`config.mk`:
```
export PLATFORM = asap7
export DESIGN_NAME = cmp_select_ctrl
export DESIGN_NICKNAME = d
export VERILOG_FILES = /design/src/rtl/cmp_select_ctrl.sv
export SDC_FILE = /design/constraint.sdc
export NUM_CORES = 1
export LEC_CHECK = 0
export BUFFER_PORTS_ARGS = -buffer_cell BUFx2_ASAP7_75t_R
export CAP_MARGIN = 20
export CORE_MARGIN = 1.5
export CORE_UTILIZATION = 62
export CORNER = BC
export CTS_BUF_LIST = BUFx4_ASAP7_75t_R BUFx8_ASAP7_75t_R
export DETAILED_ROUTE_END_ITERATION = 6
export PLACE_DENSITY = 0.85
export SYNTH_ARGS = -nofsm -noshare
export SYNTH_HDL_FRONTEND = slang
export SYNTH_SLANG_ARGS = --single-unit
export TNS_END_PERCENT = 5
```
`constraint.sdc`:
```
# times in ps, capacitances in fF
create_clock -name clock -period 620 [get_ports clock]
set_input_delay 62 -clock clock [delete_from_list [all_inputs] [get_ports clock]]
set_output_delay 62 -clock clock [all_outputs]
set_load 0.5 [all_outputs]
```
`src/rtl/cmp_select_ctrl.sv`:
```
// cmp_select_ctrl: accepts one compare request (y, z and three candidate
// results), picks b/c/d by unsigned y<z / y>z / y==z, and presents the
// result with a valid/ready handshake. Per-branch hit counters saturate
// and can be cleared without disturbing the request flow.
module cmp_select_ctrl #(
    parameter int CNT_W = 8
) (
    input  logic             clock,
    input  logic             reset,
    input  logic             in_valid,
    output logic             in_ready,
    input  logic [3:0]       in_y,
    input  logic [3:0]       in_z,
    input  logic [1:0]       in_b,
    input  logic [1:0]       in_c,
    input  logic [1:0]       in_d,
    output logic             out_valid,
    input  logic             out_ready,
    output logic [1:0]       out_a,
    output logic [1:0]       out_sel,
    input  logic             clr_cnt,
    output logic [CNT_W-1:0] cnt_lt,
    output logic [CNT_W-1:0] cnt_gt,
    output logic [CNT_W-1:0] cnt_eq
);

    typedef enum logic [1:0] {
        IDLE = 2'd0,
        EVAL = 2'd1,
        HOLD = 2'd2
    } state_t;

    localparam logic [1:0] SEL_LT = 2'd0;
    localparam logic [1:0] SEL_GT = 2'd1;
    localparam logic [1:0] SEL_EQ = 2'd2;

    state_t     state_reg;
    logic [3:0] y_reg;
    logic [3:0] z_reg;
    logic [1:0] b_reg;
    logic [1:0] c_reg;
    logic [1:0] d_reg;
    logic [1:0] out_a_reg;
    logic [1:0] out_sel_reg;
    logic [1:0] sel_next;
    logic [1:0] a_next;

    logic [CNT_W-1:0] cnt_reg [3];

    // Branch decision on the captured operands; less-than wins, then greater-than.
    always_comb begin
        sel_next = SEL_EQ;
        a_next   = d_reg;
        if (y_reg < z_reg) begin
            sel_next = SEL_LT;
            a_next   = b_reg;
        end else if (y_reg > z_reg) begin
            sel_next = SEL_GT;
            a_next   = c_reg;
        end
    end

    // Control FSM: capture in IDLE, decide in EVAL, present in HOLD until taken.
    always_ff @(posedge clock or posedge reset) begin
        if (reset) begin
            state_reg   <= IDLE;
            y_reg       <= '0;
            z_reg       <= '0;
            b_reg       <= '0;
            c_reg       <= '0;
            d_reg       <= '0;
            out_a_reg   <= '0;
            out_sel_reg <= '0;
        end else begin
            case (state_reg)
                IDLE: begin
                    if (in_valid) begin
                        y_reg     <= in_y;
                        z_reg     <= in_z;
                        b_reg     <= in_b;
                        c_reg     <= in_c;
                        d_reg     <= in_d;
                        state_reg <= EVAL;
                    end
                end
                EVAL: begin
                    out_a_reg   <= a_next;
                    out_sel_reg <= sel_next;
                    state_reg   <= HOLD;
                end
                HOLD: begin
                    // Result registers are left as-is after the transfer.
                    if (out_ready) begin
                        state_reg <= IDLE;
                    end
                end
                default: state_reg <= IDLE;
            endcase
        end
    end

    // Saturating hit counters, one per branch; clear beats a same-edge hit.
    generate
        for (genvar gi = 0; gi < 3; gi++) begin : g_cnt
            logic hit;
            assign hit = (state_reg == EVAL) && (sel_next == 2'(gi));

            // Counter gi advances on the EVAL edge that takes branch gi.
            always_ff @(posedge clock or posedge reset) begin
                if (reset) begin
                    cnt_reg[gi] <= '0;
                end else if (clr_cnt) begin
                    cnt_reg[gi] <= '0;
                end else if (hit && (cnt_reg[gi] != {CNT_W{1'b1}})) begin
                    cnt_reg[gi] <= cnt_reg[gi] + CNT_W'(1);
                end
            end
        end
    endgenerate

    // Ready is withheld while reset is asserted, and rises as soon as it releases.
    assign in_ready  = (state_reg == IDLE) && !reset;
    assign out_valid = (state_reg == HOLD);
    assign out_a     = out_a_reg;
    assign out_sel   = out_sel_reg;
    assign cnt_lt    = cnt_reg[SEL_LT];
    assign cnt_gt    = cnt_reg[SEL_GT];
    assign cnt_eq    = cnt_reg[SEL_EQ];

endmodule

```
==> results of run 1 <==
[routing by layer]
metal  part of all wire [%]  routed length [um]  vias up  track usage, %
M3                       49                 282      141            13.5
M6                        0                   0        0               0
M2                       37                 212     1238            14.1
M7                        0                   0        -               0
M4                       11                  62       31            2.99
M1                        -                   -      895               -
M5                      3.5                  20        0            2.04
[where the power goes]
part           internal, mW  leakage (nW)  switching, mW
Clock                0.0342         0.685         0.0322
Sequential            0.121          4.80         0.0251
Combinational        0.0845          14.6         0.0846
[layout by cell type (no fill, tap or decap), types with 2 or more instances in the layout]
cell	synthesis	final
OAI21x1	13	13
NOR2x1	5	5
OR3x1	12	12
XNOR2x1	2	2
BUFx4	0	7
OA21x2	16	16
AND3x1	8	8
INVx1	40	40
BUFx2	4	48
OA211x2	8	8
OR4x1	5	5
AND2x2	9	9
DFFASRHQNx1	44	44
OR5x1	2	2
AND4x1	2	2
NAND2x1	18	18
OR2x2	13	13
XNOR2x2	8	8
TIEHIx1	1	44
OA22x2	2	2
OR2x4	2	2
AO21x1	2	2
[stage by stage]
step	std cells	util [%]	cell area [um^2]
after floorplan	276	-	36.4
final	379	77.1	41.6
after global routing	379	77.1	41.6
after CTS	379	77.1	41.6
after detailed placement	371	75.5	40.7
after global placement	371	75.5	40.7
[worst max-delay path, cell delays in order (launching register included)]
cell and delay [ps]:
DFFASRHQNx1 55, XNOR2x2 26, AND4x1 47, NOR2x2 21, NAND3x2 30, OR3x4 24
AND3x1 17
[worst paths after layout]
kind | end | slack, ps | start | cells past startpoint
setup / recovery | cnt_gt[5] | 385 | z_reg[2] | 6
hold / removal | d_reg[1] | 33 | in_d[1] | 2
setup reg to reg | cnt_gt[5] | 385 | z_reg[2] | 6
hold reg to reg | out_sel[1] | 39 | out_sel[1] | 1
max in group asynchronous | cnt_eq[3] | 548 | reset | 3
min in group asynchronous | y_reg[0] | 48 | reset | 3
[layout make-up]
| class | instances | share of cell area (%) |
|---|---|---|
| Timing Repair Buffer | 49 | 8.62 |
| Inverter | 40 | 4.21 |
| Sequential cell | 44 | 40.1 |
| Tap cell | 54 | 3.79 |
| Clock buffer | 8 | 2.14 |
| Tie cell | 44 | 4.63 |
| Multi-Input combinational cell | 140 | 36.5 |
[cells by family after synthesis]
logic type / count (synthesis)
AOI/OAI and AO/OA: 47
xor gates and xnor gates: 10
buffers and inverters: 48
DFF: 44
other: 1
and+or+nand+nor: 83
==> metrics.txt, run 1 <==
yosys warns 1; synthesized area per cell 0.148 um^2; H-tree levels 2; CTS max path bufs 2; total gr overflow 0; most frequent cell after synthesis DFFASRHQNx1; Total GRT Usage between 6 and 7%; WL final slightly below 600 um; final hold vios 0; I/O pin cnt ~50; die area 109 um^2; port bufs 48; Max-slew headroom between 50% and 60%; vias in the first global route roughly 2100; static leakage a little over 20 nW; Final ANT Viol Nets 0; Die Span Y around 10 um; share of layout cells above drive strength 1 37.5%; final worst slack 385 ps; drt drc 0; sequential-to-total area share from yosys stat between 40% and 50%; Fill cells 300; Setup Fix Bufs, Post-CTS 0; largest family of logic cells by synthesized area simple AND/OR/NAND/NOR gates; area grow syn2layout 20.5%; crit path time final approximately 240 ps; via count 2305; Synth Flop Type DFFASRHQNx1; Tot Pwr roughly 380 uW; TritonCTS Sinks 44; simple-gate share of the synthesized area between 20% and 30%; die width ~10 um; crit end category flop; Crit path arrival time 264 ps; CTS tree built; period utilization between 30 and 40%; Pins Over Slew Limit 0; post-synth top area cell DFFASRHQNx1; Nets ~340; Synth area leaders DFFASRHQNx1 (48%), INVx1 (5.1%), OA21x2 (4.7%), NAND2x1 (4.6%), OAI21x1 (4.4%); dpl ws just under 400 ps; initial core utilization a little under two thirds; pwr dens just over 9000 mW/mm^2; Synth top cells by count DFFASRHQNx1 (44), INVx1 (40), NAND2x1 (18); Mapped Area ~35 um^2; CP Data Required Time ~650 ps; kind of critical path flop to flop; dpl hpwl 449 um; Sum Neg Setup Slack 0 ps; async set-reset flop share out of synthesis 100%; largest net degree at the start of global routing 46; core area ~54 um^2; WL/cell approximately 1.5 um; Placement Rows 27; CTS buffer count 5; Compound-Gate Fraction of Synth Area between 10% and 20%; vias per cell a little over 6; Pre-Repair DR Iteration Count 3; XOR/XNOR share of the synthesized area 4.73%; startpoint types flop; RSZ-0062 raised after global routing false; ANT cells 0; Peak VDD IR approximately 3.2 mV; Synth cell types 36; Multi-input gate area approximately 15 um^2; Syn Inst Count 233; Worst-Skew Late Latency around 42 ps; worst-path fanout max 12; hold_buf cts 0; share of the synthesized area in the top cell type about half; max cap viols 0; worst slew pin tran approximately 130 ps; fmax between 4000 and 5000 MHz; FF+latch count, synth between 40 and 50; post_cts resized 0; global-route wire length before repair roughly 970 um; GP Congestion approximately 0.54; status completed; initial drt markers about 70; register area 16.7 um^2; Hold WC Path Type primary input to flop; Worst-path clk slew around 17 ps; Final setup viols 0; root buf cell BUFx4; clk_skew ~2.6 ps; Adder-Cell Fraction of Synth Area 0%; Fin Hold WS about 33 ps
Note: power is estimated with default switching activity, not from simulation.
==> run 2: changes to the inputs <==
Settings changed: ABC_AREA from default to 1, CORE_UTILIZATION 62 to 54, PLACE_DENSITY 0.85 to 0.77.
Clock period 620 ps to 200 ps, I/O delays scaled along.
==> run 2 against run 1 <==
Via count is 37% higher; sequential share of layout area is 10 points lower; non-clock buffer count is 59 higher; clock skew is 0.67 ps higher; global-route usage is 0.19 points higher; routed wire length is 37% higher.
==> metrics.txt, run 2 <==
crit path time final 196 ps (-39.1 ps); TritonCTS Sinks 44 (unchanged); pwr dens 29500 mW/mm^2 (+220%); max cap viols 0 (unchanged); post-synth top area cell DFFASRHQNx1; vias per cell 5.71 (-6.0%); Synth area leaders DFFASRHQNx1 (38%), NAND2x1 (17%), NOR2x1 (9.6%), AO21x1 (4.0%), INVx1 (4.0%); status completed; total gr overflow 0 (unchanged); register area 16.7 um^2 (unchanged); Synth cell types 27 (-25%); Worst-Skew Late Latency 43 ps (about the same); die area 144 um^2 (+32%); Total GRT Usage 6.89% (+0.19 points); Synth Flop Type DFFASRHQNx1; sequential-to-total area share from yosys stat 38.1% (-10 points); crit end category flop; Synth top cells by count NAND2x1 (86), NOR2x1 (48), DFFASRHQNx1 (44); Placement Rows 32 (+19%); port bufs 48 (unchanged); commonest non-fill, non-tap cell in the layout NAND2x1; area grow syn2layout 28.0%; Syn Inst Count 341 (+46%); die width 12.0 um (+15%); drt drc 0 (unchanged); root buf cell BUFx4; Max-slew headroom 67.2% (+7.8 points); Crit path arrival time 236 ps (-29 ps); WL final 793 um (+37%); fmax 5100 MHz (+20%); async set-reset flop share out of synthesis 100% (unchanged); Die Span Y 12.0 um (+15%); Final setup viols 0 (unchanged); startpoint types flop; global-route wire length before repair 1370 um (+41%); commonest non-fill, non-tap cells in the layout NAND2x1 (86), BUFx2 (77), NOR2x1 (47); worst slew pin tran 105 ps (-25.0 ps); Worst-path clk slew 21 ps (+4 ps); dpl ws 1.07 ps (-387 ps); Hold WC Path Type primary input to flop; I/O pin cnt 49 (unchanged); GP Congestion 0.533 (-1.7%); Mapped Area 43.8 um^2 (+27%); CTS tree built; RSZ-0062 raised after global routing true; period utilization 98.1% (+60 points); ANT cells 0 (unchanged); clk_skew 3.22 ps (+0.667 ps); M4 wire length 69 um (+11%); CP Data Required Time 239 ps (-410 ps); FF+latch count, synth 44 (unchanged); core area 77.4 um^2 (+44%); largest net degree at the start of global routing 45 (-2.2%); Nets 508 (+48%); kind of critical path flop to flop; Pins Over Slew Limit 0 (unchanged); initial core utilization 56.5% (-7.5 points); Multi-input gate area 24.0 um^2 (+58%); share of the synthesized area in the top cell type 38.1% (-10 points); dpl hpwl 589 um (+31%); most frequent cell after synthesis NAND2x1; CTS buffer count 5 (unchanged); via count 3166 (+37%); final hold vios 0 (unchanged); Peak VDD IR 8.00 mV (+150%); non-filler cells, final 554 (+46%); CTS max path bufs 2 (unchanged); WL/cell 1.43 um (-6.1%); Pre-Repair DR Iteration Count 3 (unchanged); Final ANT Viol Nets 0 (unchanged); vias in the first global route 3113 (+47%); M2 WL 291 um (+37%); synthesized area per cell 0.128 um^2 (-13%); worst-path fanout max 7 (-5); Placed Cells 509 (+37%); Fill cells 443 (+48%); internal reg-to-reg setup slack 4 ps (-381 ps); final worst slack 3.75 ps (-381 ps); static leakage 28.9 nW (+44%); WL M3 403 um (+43%); yosys warns 1 (unchanged); share of layout cells above drive strength 1 31.2% (-6.3 points); initial drt markers 78 (+9.9%); H-tree levels 2 (unchanged)
[run 2: cell count changes in the layout (fill, tap and decap cells not counted), moves of 7 or more]
cell     before  now
NAND2x1      18   86
OA211x2       8    0
BUFx3         1   27
OR3x1        12    0
OR2x2        13    0
NOR2x1        5   47
BUFx2        48   77
AOI21x1       1   13
XNOR2x2       8    1
AO21x1        2   20
OA21x2       16    3
[run 2: power breakdown]
part / total [mW] / switching (mW) / leakage (nW) / internal (mW)
registers: 0.468 / 0.0862 / 4.70 / 0.382
clock network: 0.192 / 0.121 / 0.593 / 0.0709
logic: 0.992 / 0.547 / 23.6 / 0.445
[run 2: repair_timing]
item | CTS | global route
resized for setup | 0 | 1
hold endpoints to repair | 15 | 0
setup buffers | 4 | 4
pin swaps | 5 | 22
hold buffers | 29 | 0
endpoints found under the setup margin | 19 | 20
[run 2: final timing paths]
kind | startpoint | end | cells past startpoint
worst min-delay path | out_ready | state_reg[1] | 4
worst min register to register | cnt_gt[7] | cnt_gt[7] | 1
max in group asynchronous | reset | cnt_eq[7] | 3
min in group asynchronous | reset | y_reg[0] | 3
worst max register to register | z_reg[1] | cnt_eq[6] | 9
worst max-delay path | z_reg[1] | cnt_eq[6] | 9
[run 2: worst max-delay path: stages (launching register included)]
cell and delay [ps]:
DFFASRHQNx1 51, BUFx3 22, NOR2x2 10, NOR2x1 9, NAND2x1 13, NOR2x2 16
NAND2x2 13, OAI21x1 24, NAND2x1 23, NAND2x1 8
[run 2: stage by stage]
stage,hold WS (ps),area [um^2],power (mW),setup TNS [ps],utilization (%)
finish,1.41,56.0,1.65,0,72.3
global route,0.798,56.0,1.72,-23.5,72.3
CTS,0.407,55.5,1.63,-0.0133,71.6
detailed placement,34.9,52.2,1.41,0,67.5
global placement,34.7,52.2,1.40,0,67.5
floorplan,22.9,45.7,1.22,0,-
[run 2: area by class of cell]
type                            instances  area share, %
Clock inverter                          3          0.495
Multi-Input combinational cell        238           42.8
Tap cell                               64           3.33
Timing Repair Buffer                  108           15.3
Clock buffer                            5          0.911
Sequential cell                        44           29.8
Tie cell                               44           3.44
Inverter                               48           4.01
[run 2: kinds of logic after synthesis]
kind of cell,synth area share (%)
other,0.0999
flip-flops,38.1
AO/OA/AOI/OAI,12.3
buffers and inverters,7.20
AND/OR/NAND/NOR,38.9
XOR/XNOR,3.36
[run 2: layer usage]
metal,GRT usage (%),share of wire (%),vias up
M2,15.1,37,1717
M5,2.11,3.8,0
M4,2.16,8.7,31
M6,0,0,0
M3,14.2,51,125
M7,0,0,-
M1,-,-,1293
==> run 3: changes to the inputs <==
Settings changed: CORE_ASPECT_RATIO from default to 1.1, CTS_CLUSTER_SIZE from default to 10, REMOVE_ABC_BUFFERS from default to 1.
==> run 3 against run 2 <==
Non-clock buffer count down 7; clock power up 9.9%; final cell count down 0.54%; clock-buffer cell count up 3; via count down 0.13%; combinational power about the same; global-route usage up 0.13 points; fmax about the same.
==> metrics.txt, run 3 (same netlist as run 2, synthesis figures left out) <==
status completed; pwr dens 30200 mW/mm^2 (+2.2%); Final ANT Viol Nets 0 (unchanged); CTS tree built; dpl ws -2.98 ps (-4.05 ps); Placed Cells 512 (+0.59%); crit path time final 196 ps (+0.0434 ps); Worst-Skew Late Latency 42 ps (about the same); initial core utilization 55.9% (-0.63 points); CTS max path bufs 2 (unchanged); Max-slew headroom 77.0% (+9.8 points); Crit path arrival time 235 ps (about the same); CTS buffer count 5 (unchanged); M2 WL 288 um (-1.0%); dpl hpwl 608 um (+3.2%); I/O pin cnt 49 (unchanged); Placement Rows 34 (+6.3%); crit end category flop; total gr overflow 0 (unchanged); kind of critical path flop to flop; WL/cell 1.46 um (+1.7%); vias per cell 5.74 (+0.42%); max cap viols 0 (unchanged); Pins Over Slew Limit 0 (unchanged); static leakage 28.9 nW (about the same); non-filler cells, final 551 (-0.54%); Final setup viols 0 (unchanged); M4 wire length 73 um (+5.8%); design area 55.9 um^2 (-0.23%); Fin Hold WS 0.305 ps (-1.11 ps); Peak VDD IR 8.72 mV (+9.0%); commonest non-fill, non-tap cell in the layout NAND2x1; end-of-flow core utilization 71.4% (-0.98 points); die area 144 um^2 (about the same); fmax 5090 MHz (about the same); H-tree levels 2 (unchanged); final hold vios 0 (unchanged); Total GRT Usage 7.02% (+0.13 points); final worst slack 3.70 ps (-0.0434 ps); commonest non-fill, non-tap cells in the layout NAND2x1 (85), BUFx2 (71), NOR2x1 (47); area grow syn2layout 27.7%; vias in the first global route 3045 (-2.2%); core area 78.3 um^2 (+1.1%); Nets 501 (-1.4%); port bufs 48 (unchanged); WL final 802 um (+1.1%); RSZ-0062 raised after global routing true; Pre-Repair DR Iteration Count 3 (unchanged); root buf cell BUFx4; Worst-path clk slew 19 ps (-2 ps); GP Congestion 0.508 (-4.8%); share of layout cells above drive strength 1 30.4% (-0.79 points); Die Span Y 12.4 um (+3.7%); WL M3 414 um (+2.7%); die width 11.6 um (-3.5%); Placed Area 52.3 um^2 (about the same); Hold WC Path Type primary input to flop; TritonCTS Sinks 44 (unchanged); clk_skew 2.73 ps (-0.491 ps); ANT cells 0 (unchanged); period utilization 98.1% (about the same); global-route wire length before repair 1340 um (-1.7%); startpoint types flop; initial drt markers 71 (-9.0%); worst slew pin tran 73.5 ps (-31.4 ps); CP Data Required Time 239 ps (about the same); Fill cells 436 (-1.6%); worst-path fanout max 7 (unchanged); largest net degree at the start of global routing 45 (unchanged); via count 3162 (-0.13%); drt drc 0 (unchanged)
[run 3: cell types whose count changed in the layout (fill, tap and decap cells not counted)]
| cell | previous run | this run |
|---|---|---|
| BUFx3 | 27 | 24 |
| BUFx6f | 4 | 6 |
| BUFx2 | 77 | 71 |
| NAND2x1 | 86 | 85 |
| BUFx8 | 0 | 1 |
| INVx4 | 2 | 0 |
| INVx5 | 1 | 0 |
| BUFx4 | 5 | 7 |
| NAND2x2 | 5 | 6 |
[run 3: layout make-up]
class / instances / area, um^2 / share of cell area (%)
Multi-Input combinational cell: 238 / 24.0 / 43.0
Tap cell: 68 / 1.98 / 3.55
Tie cell: 44 / 1.92 / 3.44
Clock buffer: 8 / 0.889 / 1.59
Sequential cell: 44 / 16.7 / 29.8
Timing Repair Buffer: 101 / 8.15 / 14.6
Inverter: 48 / 2.25 / 4.02
[run 3: routing by layer]
metal / up-vias / track usage (%) / share of wire, %
M6: 0 / 0 / 0
M4: 27 / 2.34 / 9.1
M2: 1705 / 14.7 / 36
M7: - / 0 / 0
M3: 152 / 15.4 / 52
M5: 0 / 1.57 / 3.2
M1: 1278 / - / -
[run 3: critical path, stage by stage (launching register included)]
cell and delay, ps:
DFFASRHQNx1 56, BUFx6f 21, NOR2x2 9, NOR2x1 8, NAND2x1 13, NOR2x2 15, NAND2x2 13, OAI21x1 23
NAND2x1 22, NAND2x1 8
[run 3: per-stage QoR]
stage                     total power, mW  setup TNS, ps
final                                1.69              0
after floorplan                      1.19          -79.3
after CTS                            1.64          -2.37
after global routing                 1.75          -14.6
after global placement               1.40        -0.0639
after detailed placement             1.41          -31.5
[run 3: what timing repair did]
action	in CTS	in global routing
resized for setup	1	1
hold endpoints to repair	15	8
pin swaps	1	13
hold buffers	15	8
setup endpoints to repair	14	20
setup buffers	1	7
[run 3: power by group]
group          switching [mW]  leakage, nW  internal [mW]
Clock                   0.105        0.685          0.106
Sequential             0.0861         4.70          0.383
Combinational           0.554         23.5          0.451
Total                   0.745         28.9          0.940
[run 3: worst paths after layout]
path | startpoint | end | slack (ps) | cells past startpoint
setup / recovery | z_reg[1] | cnt_eq[5] | 4 | 9
hold / removal | in_y[1] | y_reg[1] | 0.3 | 3
setup reg to reg | z_reg[1] | cnt_eq[5] | 4 | 9
hold reg to reg | cnt_gt[7] | cnt_gt[7] | 46 | 1
max in group asynchronous | reset | out_a[1] | 172 | 3
min in group asynchronous | reset | cnt_lt[4] | 3 | 3
